<file path="config.mk">
export PLATFORM = ihp-sg13g2
export DESIGN_NAME = alu_flat
export DESIGN_NICKNAME = d
export VERILOG_FILES = /design/src/rtl/alu_if.sv /design/src/rtl/alu.sv /design/src/flat_wrapper.sv
export SDC_FILE = /design/constraint.sdc
export NUM_CORES = 1
export LEC_CHECK = 0
export ABC_AREA = 1
export BUFFER_PORTS_ARGS = -buffer_cell sg13g2_buf_2
export CAP_MARGIN = 30
export CORE_AREA = 20 20 209 212
export DETAILED_ROUTE_END_ITERATION = 10
export DIE_AREA = 0 0 229 232
export PLACE_DENSITY = 0.74
export SYNTH_ARGS = -nofsm -noshare
export SYNTH_HDL_FRONTEND = slang
export SYNTH_SLANG_ARGS = --single-unit
</file>
<file path="constraint.sdc">
create_clock -name clk -period 6.8 [get_ports clk]
set_input_delay 1.36 -clock clk [delete_from_list [all_inputs] [get_ports clk]]
set_output_delay 1.36 -clock clk [all_outputs]
set_load 0.005 [all_outputs]
</file>
<file path="src/rtl/alu_if.sv">
// Operand/result bundle between the RV32I execute stage and its ALU.
// The ALU sits on the slave side; the stage that supplies operands is the master.
interface alu_if;
    localparam int unsigned XLEN = 32;

    logic [XLEN-1:0] in1;
    logic [XLEN-1:0] in2;
    logic [2:0]      funct3;
    logic [6:0]      funct7;
    logic [XLEN-1:0] result;
    logic            negative;
    logic            zero;
    logic [XLEN-1:0] result_q;
    logic            negative_q;
    logic            zero_q;

    modport master (
        output in1, in2, funct3, funct7,
        input  result, negative, zero, result_q, negative_q, zero_q
    );

    modport slave (
        input  in1, in2, funct3, funct7,
        output result, negative, zero, result_q, negative_q, zero_q
    );
endinterface

</file>
<file path="src/rtl/alu.sv">
// 32-bit RV32I integer ALU: zero-latency result and N/Z flags,
// plus a one-cycle registered copy for pipelined consumers.
module alu (
    input  logic  clk,
    input  logic  rst,
    alu_if.slave  bus
);
    localparam int unsigned XLEN    = 32;
    localparam int unsigned SHAMT_W = 5;

    logic [XLEN-1:0]    res;
    logic [SHAMT_W-1:0] shamt;
    logic               alt;
    logic               unused_funct7;

    assign shamt         = bus.in2[SHAMT_W-1:0];
    assign alt           = bus.funct7[5];
    assign unused_funct7 = ^{bus.funct7[6], bus.funct7[4:0]};

    // Operation decode straight from funct3, with funct7[5] picking SUB/SRA.
    always_comb begin
        res = '0;
        case (bus.funct3)
            3'b000:  res = alt ? (bus.in1 - bus.in2) : (bus.in1 + bus.in2);
            3'b001:  res = bus.in1 << shamt;
            3'b010:  res = XLEN'($signed(bus.in1) < $signed(bus.in2));
            3'b011:  res = XLEN'(bus.in1 < bus.in2);
            3'b100:  res = bus.in1 ^ bus.in2;
            3'b101:  res = alt ? XLEN'($unsigned($signed(bus.in1) >>> shamt))
                               : (bus.in1 >> shamt);
            3'b110:  res = bus.in1 | bus.in2;
            3'b111:  res = bus.in1 & bus.in2;
            default: res = '0;
        endcase
    end

    assign bus.result   = res;
    assign bus.negative = res[XLEN-1];
    assign bus.zero     = (res == '0);

    // Registered copies; reset forces all three to zero, including zero_q.
    always_ff @(posedge clk) begin
        if (rst) begin
            bus.result_q   <= '0;
            bus.negative_q <= 1'b0;
            bus.zero_q     <= 1'b0;
        end else begin
            bus.result_q   <= res;
            bus.negative_q <= res[XLEN-1];
            bus.zero_q     <= (res == '0);
        end
    end
endmodule

</file>
<file path="src/flat_wrapper.sv">
// flat-port wrapper written by rule: the top's interface ports become plain ports
module alu_flat 
  (clk, rst, bus_in1, bus_in2, bus_funct3, bus_funct7, bus_result, bus_negative, bus_zero, bus_result_q, bus_negative_q, bus_zero_q);
  alu_if bus_i ();
  input  logic clk;
  input  logic rst;
  input wire logic [$bits(bus_i.in1)-1:0] bus_in1;
  input wire logic [$bits(bus_i.in2)-1:0] bus_in2;
  input wire logic [$bits(bus_i.funct3)-1:0] bus_funct3;
  input wire logic [$bits(bus_i.funct7)-1:0] bus_funct7;
  output wire logic [$bits(bus_i.result)-1:0] bus_result;
  output wire logic [$bits(bus_i.negative)-1:0] bus_negative;
  output wire logic [$bits(bus_i.zero)-1:0] bus_zero;
  output wire logic [$bits(bus_i.result_q)-1:0] bus_result_q;
  output wire logic [$bits(bus_i.negative_q)-1:0] bus_negative_q;
  output wire logic [$bits(bus_i.zero_q)-1:0] bus_zero_q;
  assign bus_i.in1 = bus_in1;
  assign bus_i.in2 = bus_in2;
  assign bus_i.funct3 = bus_funct3;
  assign bus_i.funct7 = bus_funct7;
  assign bus_result = bus_i.result;
  assign bus_negative = bus_i.negative;
  assign bus_zero = bus_i.zero;
  assign bus_result_q = bus_i.result_q;
  assign bus_negative_q = bus_i.negative_q;
  assign bus_zero_q = bus_i.zero_q;
  alu u_core (.clk(clk), .rst(rst), .bus(bus_i));
endmodule
</file>
==> results.md, run 1 <==
* Status: finished clean
* Final Max Tran Viols at 0
* Max-fanout violation count at 0
* Final hold violations at 0
* Core area at 35650 um^2
* Count of final setup violators at 0
* Max-Cap Viols at 0
* CTS root buffer: buf_8
* Stages on the worst setup path at 35
* Peak supply drop at 2.337 mV
* Pleak at 1201 nW
* Clk sinks at 33
* Critical Path AT at 4580 ps
* Number of tapcells at 0
* CP startpoint: bus_in2[0]
* CTS HTree Levels at 3
* CP required at 5440 ps
* DIE AREA at 53130 um^2
* Pre-CTS WS at 863.2 ps
* First-pass GRT wire length at 71700 um
* Core Util, Final at 47.84%
* Avg Inst Size Synth at 9.600 um^2
* Seq cells post-synth at 33
* Register area share after synthesis at 10.19%
* Starting Density at 44.51%
* Post-DP HPWL at 41110 um
* Buf/Inv on CP at 4
* Vias in the first global route at 10894
* Mapped Cells at 1653
* Post-route worst setup slack at 861.9 ps
* Hold WC Path Type: in -> reg
* RePlAce Congestion at 0.6437
* Avg Vias per Cell at 6.279
* Num CTS Buffers at 9
* Vias at 11604
* Clk slew on worst S/H paths at 30 ps
* CP Class: in -> out
* Share of cells above drive strength 1 at 15.85%
* Die W at 229 um
* Cell Count Post-Placement at 1832
* IO buf count at 137
* Relative slew margins at 80.56%
* Drt first pass iters at 5
* CTS Buffer Depth at 2
* GR Overflow Total at 0
* CP max FO at 8
* DRC violation count after routing at 0
* Critical Path End Type: primary output
* Post-Route WL at 47610 um
* # Post-CTS Setup Buffers at 0
* Setup_tns at 0 ps
* Die extent in y at 232 um
* Nets at 1919
* Antenna-violating nets left at 0
* Largest net degree at the start of global routing at 9
* Critical Path Start Type: primary input
* Diodes inserted at 0
* GRT Total Usage at 11.61%
* Crit-path max cell delay at 230 ps
* Unrepaired setup endpoints after global routing: false
* Distinct cell type count after synthesis at 39
* Critical Path Sink: bus_zero
* Layout overhead on the synthesized area at 7.478%
* Avg WL per Cell at 25.76 um
* Synth top area share at 17.93%
* CP top delay family: simple AND/OR/NAND/NOR gates
* Syn Std Cell Area at 15870 um^2
* TritonCTS clock tree: built
* Fmax at 0.1684 GHz
* Finished Cell Area at 17060 um^2
* Pwr per Cell Area at 51.48 nW/um^2
* # IOs at 144
* Yosys top cell by area: nand2_1
* Initial antenna violation count at 0
* Drt initial violations at 907
* Row Count at 50
* Resize count post-CTS at 0
* Synth Warn # at 1
* CP max-delay cell: buf_1
* CP most frequent cell: nand2_2
* Top post-synthesis cells by area: nand2_1, dfrbpq_1, a21oi_1
* Post-layout min period at 5938 ps
* Area after DPL at 16810 um^2
* Slew @ Worst Pin at 487.4 ps
* Final Cycle Share at 87.33%
* Post-Layout Cell Count at 1848
* Hold_buf cts at 0
## sequential cells by signal (all words and copies together), names as in the netlist
register / cells
u_core.bus.result_q: 31
u_core.bus.zero_q: 1
u_core.bus.negative_q: 1
## Yosys cell counts (all sizes together)
cell,number
xor2,3
a221oi,17
and4,1
a21oi,183
nand3b,7
nor2,208
dfrbpq,33
and2,14
a21o,12
nand4,3
xnor2,5
inv,167
nor3,20
tiehi,1
nor2b,45
nor4,10
a22oi,27
and3,7
nand2,479
nand3,159
or2,1
mux2,6
o21ai,106
buf,93
nand2b,46
## where the power goes
part	total, W	internal (W)	switching [W]
combinational	0.000427	0.000149	0.000278
clock	0.000168	0.000100	0.0000670
sequential	0.000283	0.000281	0.00000197
total	0.000878	0.000530	0.000347
## logic make-up after synthesis
family                 synth area share (%)
AO/OA/AOI/OAI                         21.33
XOR/XNOR                             0.7318
buffers and inverters                 14.35
flip-flops                            10.19
multiplexers                         0.6861
other                               0.04574
AND/OR/NAND/NOR                       52.67
## stage by stage
step,hold slack [ps],total power [W]
final,1350,0.0008780
after CTS,1342,0.0008746
after detailed placement,1540,0.0007014
after global routing,1354,0.0009333
after global placement,1535,0.0006929
after floorplan,1501,0.0005788
## per-layer routing
layer   track usage (%)  vias to the layer above  wire, um  part of all wire, %
Metal1                -                     5755         -                    -
Metal2            26.59                     5187     20650                   43
Metal3            19.69                      642     22570                   47
Metal4           0.8551                       20      4239                  8.9
Metal5                0                        -       148                 0.31
## how the worst min path moves through the flow
stage | endpoint | depth (start not counted) | slack (ps) | start
after floorplan | u_core.bus.zero_q | 2 | 1500 | rst
final | u_core.bus.negative_q | 2 | 1350 | rst
after global placement | u_core.bus.negative_q | 2 | 1540 | rst
after global routing | u_core.bus.zero_q | 2 | 1350 | rst
after detailed placement | u_core.bus.negative_q | 2 | 1540 | rst
after CTS | u_core.bus.negative_q | 2 | 1340 | rst
## final cells by class
type                    count  area (um^2)
fillers                  2432        18600
multi-input cells        1359        11970
repair buffers            240         1994
flip-flops and latches     33         1617
inverters                 167        987.0
tie cells                  33        239.5
clock buffers               9        212.3
clock inverters             7        38.10
## cell usage in the layout, fill, tap and decap left out, types with 17 or more instances in the layout
master	instances
nand2_1	392
nor3_1	19
a22oi_1	27
buf_1	101
nand2b_1	43
nor2_1	190
nor2b_1	32
nor2_2	18
dfrbpq_1	33
a21oi_1	170
inv_1	164
buf_2	139
nand3_1	159
tiehi	33
nand2_2	87
o21ai_1	106
a221oi_1	17
Note: power is estimated with default switching activity, not from simulation.
==> inputs of run 2 (changes only) <==
- CORE_AREA: 20 20 209 212 -> 20 20 175 254
- DIE_AREA: 0 0 229 232 -> 0 0 195 274
==> results.md, run 2 (synthesis gave the netlist of run 1 again) <==
* Status: finished clean
* Post-DP HPWL at 42130 um (+2.5%)
* Critical Path AT at 4800 ps (+220 ps)
* GRT Total Usage at 11.70% (+0.088 points)
* Most flops, register: u_core.bus.result_q
* Setup_tns at 0 ps (unchanged)
* Final Cycle Share at 90.65% (+3.3 points)
* Starting Density at 44.53% (about the same)
* Vias at 11914 (+2.7%)
* Most frequent cells in the layout: nand2_1, nor2_1, a21oi_1
* Min-delay src: rst
* Critical Path Start Type: primary input
* Slew @ Worst Pin at 615.0 ps (+127.6 ps)
* Vias in the first global route at 10760 (-1.2%)
* Nets at 1919 (unchanged)
* TritonCTS clock tree: built
* Post-layout min period at 6164 ps (+226.1 ps)
* Area after DPL at 16800 um^2 (about the same)
* Clk sinks at 33 (unchanged)
* Crit-path max cell delay at 280 ps (+50 ps)
* Num CTS Buffers at 9 (unchanged)
* Finished Cell Area at 17230 um^2 (+1.0%)
* Row Count at 61 (+22%)
* Die W at 195 um (-15%)
* CP max FO at 8 (unchanged)
* Clk slew on worst S/H paths at 20 ps (about the same)
* CP Class: in -> out
* Avg WL per Cell at 26.16 um (+1.5%)
* Regs by FF count: u_core.bus.result_q x31, u_core.bus.negative_q x1, u_core.bus.zero_q x1
* Hold WC Path Type: in -> reg
* Peak supply drop at 1.436 mV (-39%)
* Final Max Tran Viols at 0 (unchanged)
* Commonest non-fill, non-tap cell in the layout: nand2_1
* CP top delay family: simple AND/OR/NAND/NOR gates
* CP max-delay cell: buf_1
* Number of tapcells at 0 (unchanged)
* Layout overhead on the synthesized area at 8.552%
* Critical Path End Type: primary output
* # Post-CTS Setup Buffers at 0 (unchanged)
* CTS root buffer: buf_8
* Diodes inserted at 0 (unchanged)
* Share of cells above drive strength 1 at 15.75% (-0.11 points)
* Drt initial violations at 1188 (+31%)
* Max-Cap Viols at 0 (unchanged)
* Initial antenna violation count at 0 (unchanged)
* Max-fanout violation count at 0 (unchanged)
* Avg Vias per Cell at 6.447 (+2.7%)
* CTS HTree Levels at 3 (unchanged)
* Core Util, Final at 48.34% (+0.50 points)
* Fillers at 2385 (-1.9%)
* DRC violation count after routing at 0 (unchanged)
* Hold Path Cell Cnt at 2 (unchanged)
* Antenna-violating nets left at 0 (unchanged)
* Hold_buf cts at 0 (unchanged)
* Hold EP: u_core.bus.negative_q
* First-pass GRT wire length at 72930 um (+1.7%)
* DIE AREA at 53430 um^2 (+0.57%)
* IO buf count at 137 (unchanged)
* Resize count post-CTS at 0 (unchanged)
* Core area at 35640 um^2 (about the same)
* Area occupied by registers at 1617 um^2 (unchanged)
* Largest net degree at the start of global routing at 9 (unchanged)
* Drt first pass iters at 5 (unchanged)
* Pwr per Cell Area at 56.49 nW/um^2 (+9.7%)
* Die extent in y at 274 um (+18%)
* Post-Route WL at 48340 um (+1.5%)
* CP most frequent cell: nand3_1
* GR Overflow Total at 0 (unchanged)
* CTS Buffer Depth at 2 (unchanged)
* Relative slew margins at 75.47% (-5.1 points)
* Final hold violations at 0 (unchanged)
* # IOs at 144 (unchanged)
* Count of final setup violators at 0 (unchanged)
* Pleak at 1197 nW (-0.27%)
* Buf/Inv on CP at 5 (+1)
* Unrepaired setup endpoints after global routing: false
* Number of flip-flops under the largest register name at 31 (unchanged)
* CP required at 5440 ps (about the same)
* Fmax at 0.1622 GHz (-3.7%)
* Multi-input logic area at 11970 um^2 (unchanged)
* RePlAce Congestion at 0.6809 (+5.8%)
* Tot Pwr at 0.0009730 W (+11%)
run 2: power by group:
part	internal, W	switching, W
Sequential	0.000282	0.00000208
Clock	0.000183	0.0000753
Combinational	0.000148	0.000281
Total	0.000613	0.000359
run 2: final cells by class:
cell class	count	area share, %
tie cells	33	1.390
inverters	167	5.730
clock buffers	9	2.244
flip-flops and latches	33	9.385
repair buffers	240	11.55
clock inverters	7	0.2212
multi-input cells	1359	69.48
run 2: worst max-delay path by stage:
stage | start | endpoint | slack (ps) | depth (start not counted)
after global routing | bus_in2[0] | bus_zero | 200 | 35
after global placement | bus_in2[0] | bus_zero | 700 | 34
final | bus_in2[0] | bus_zero | 640 | 34
after detailed placement | bus_in2[0] | bus_zero | 610 | 34
after CTS | bus_in2[0] | bus_zero | 600 | 34
after floorplan | bus_in2[0] | bus_zero | 2030 | 33
run 2: layer usage:
metal / wire, um / track usage, %
Metal4: 7834 / 3.091
Metal3: 17960 / 14.91
Metal5: 64 / 0.01294
Metal2: 22480 / 31.02
run 2: through the flow:
stage | setup slack (ps) | cells | hold WS [ps]
6_report | 635.8 | 1848 | 1297
5_1_grt | 199.3 | 1848 | 1268
4_1_cts | 601.0 | 1848 | 1279
3_5_place_dp | 614.9 | 1832 | 1519
3_3_place_gp | 695.9 | 1832 | 1512
2_1_floorplan | 2034 | 1685 | 1501
==> inputs of run 3 (changes only) <==
- GPL_TIMING_DRIVEN: unset -> 0
==> results.md, run 3 (synthesis gave the netlist of run 1 again) <==
* Avg WL per Cell at 29.38 um (+12%)
* Share of cells above drive strength 1 at 17.36% (+1.6 points)
* Status: finished clean
* CTS Buffer Depth at 2 (unchanged)
* Layout overhead on the synthesized area at 14.36%
* Diodes inserted at 0 (unchanged)
* Fillers at 2351 (-1.4%)
* RePlAce Congestion at 0.6337 (-6.9%)
* Count of final setup violators at 0 (unchanged)
* Pwr per Cell Area at 55.65 nW/um^2 (-1.5%)
* CP max FO at 8 (unchanged)
* Slew @ Worst Pin at 361.6 ps (-253.4 ps)
* NetSw at 0.0003762 W (+4.9%)
* Final Max Tran Viols at 0 (unchanged)
* Avg Vias per Cell at 6.587 (+2.2%)
* Starting Density at 44.53% (unchanged)
* Buf/Inv on CP at 10 (+5)
* Min-delay src: rst
* Max-Cap Viols at 0 (unchanged)
* CTS HTree Levels at 3 (unchanged)
* Clk sinks at 33 (unchanged)
* Most frequent cells in the layout: nand2_1, nor2_1, a21oi_1
* Critical Path End Type: primary output
* Int Pwr at 0.0006326 W (+3.2%)
* Most flops, register: u_core.bus.result_q
* CP max-delay cell: buf_1
* First-pass GRT wire length at 80800 um (+11%)
* Row Count at 61 (unchanged)
* Hold_buf cts at 0 (unchanged)
* Largest net degree at the start of global routing at 9 (unchanged)
* Combinational share of power at 46.3% (+2.1 points)
* GR Overflow Total at 0 (unchanged)
* Post-Route WL at 55670 um (+15%)
* Hold WC Path Type: in -> reg
* CP required at 5440 ps (about the same)
* Number of flip-flops under the largest register name at 31 (unchanged)
* Unrepaired setup endpoints after global routing: false
* Die extent in y at 274 um (unchanged)
* DRC violation count after routing at 0 (unchanged)
* Sw frac at 37.25% (+0.39 points)
* Critical Path AT at 5000 ps (+200 ps)
* TritonCTS clock tree: built
* DIE AREA at 53430 um^2 (unchanged)
* GRT Total Usage at 13.43% (+1.7 points)
* Num CTS Buffers at 9 (unchanged)
* Drt first pass iters at 6 (+1)
* Setup_tns at 0 ps (unchanged)
* Post-layout min period at 6365 ps (+200.3 ps)
* Pleak at 1158 nW (-3.3%)
* CP top delay family: simple AND/OR/NAND/NOR gates
* Final Cycle Share at 93.60% (+2.9 points)
* CP startpoint: bus_in2[1]
* Number of tapcells at 0 (unchanged)
* Antenna-violating nets left at 0 (unchanged)
* Crit-path max cell delay at 230 ps (-50 ps)
* Relative slew margins at 85.58% (+10 points)
* Initial antenna violation count at 0 (unchanged)
* Peak supply drop at 1.622 mV (+13%)
* # IOs at 144 (unchanged)
* Fmax at 0.1571 GHz (-3.1%)
* Nets at 1966 (+2.4%)
* Vias at 12482 (+4.8%)
* Commonest non-fill, non-tap cell in the layout: nand2_1
* Critical Path Start Type: primary input
* Final hold violations at 0 (unchanged)
* Core area at 35640 um^2 (unchanged)
* Die W at 195 um (unchanged)
* Drt initial violations at 1475 (+24%)
* Sequential Power Share at 28.1% (-1.1 points)
* Clk slew on worst S/H paths at 20 ps (about the same)
* CTS root buffer: buf_8
* # Post-CTS Setup Buffers at 0 (unchanged)
* Resize count post-CTS at 0 (unchanged)
* IO buf count at 116 (-15%)
* Max-fanout violation count at 0 (unchanged)
* Clock power frac at 25.6% (-1.1 points)
* Cell Count Post-Placement at 1879 (+2.6%)
* Regs by FF count: u_core.bus.result_q x31, u_core.bus.negative_q x1, u_core.bus.zero_q x1
* Post-Layout Cell Count at 1895 (+2.5%)
* Post-DP HPWL at 48700 um (+16%)
* CP Class: in -> out
* Vias in the first global route at 11302 (+5.0%)
-- run 3: cell types whose count changed in the layout (fill, tap and decap cells not counted) --
cell	change
buf_2	-8
buf_16	+2
buf_1	+9
buf_8	+22
buf_4	+22
-- run 3: per-layer routing --
| metal | GRT usage [%] | up-vias | wire length, um |
|---|---|---|---|
| Metal1 | - | 5859 | - |
| Metal2 | 33.56 | 5461 | 23640 |
| Metal3 | 16.81 | 1100 | 20320 |
| Metal4 | 6.010 | 62 | 11490 |
| Metal5 | 0 | - | 220 |
-- run 3: final timing paths --
| check | end | slack (ps) | cells past startpoint |
|---|---|---|---|
| hold / removal | u_core.bus.zero_q | 1290 | 2 |
| setup / recovery | bus_zero | 440 | 37 |
-- run 3: final cells by class --
type	instances	area (um^2)	share of cell area, %
tie	33	239.5	1.320
buffer	93	1290	7.109
inverter	167	987.0	5.439
timing repair buffer	194	1622	8.938
sequential	33	1617	8.908
multi-input combinational	1359	11970	65.95
clock inverter	7	38.10	0.2100
clock buffer	9	386.5	2.130
-- run 3: power by group through the flow --
stage                     Sequential [W]  Combinational [W]  Clock (W)
final                           0.000284           0.000467   0.000259
after global routing            0.000285           0.000504   0.000273
after CTS                       0.000284           0.000454   0.000262
after detailed placement        0.000286           0.000452          0
after global placement          0.000285           0.000432          0
after floorplan                 0.000286           0.000293          0
-- run 3: stage by stage --
| stage | total power (W) | cell area, um^2 | setup slack, ps | hold WS (ps) | utilization [%] |
|---|---|---|---|---|---|
| finish | 0.001010 | 18150 | 435.5 | 1291 | 50.92 |
| global route | 0.001061 | 18150 | 84.82 | 1263 | 50.92 |
| CTS | 0.001001 | 18140 | 233.5 | 1271 | 50.91 |
| detailed placement | 0.0007378 | 17720 | 253.8 | 1512 | 49.72 |
| global placement | 0.0007171 | 17150 | 1203 | 1510 | 48.13 |
| floorplan | 0.0005788 | 16100 | 2034 | 1501 | - |
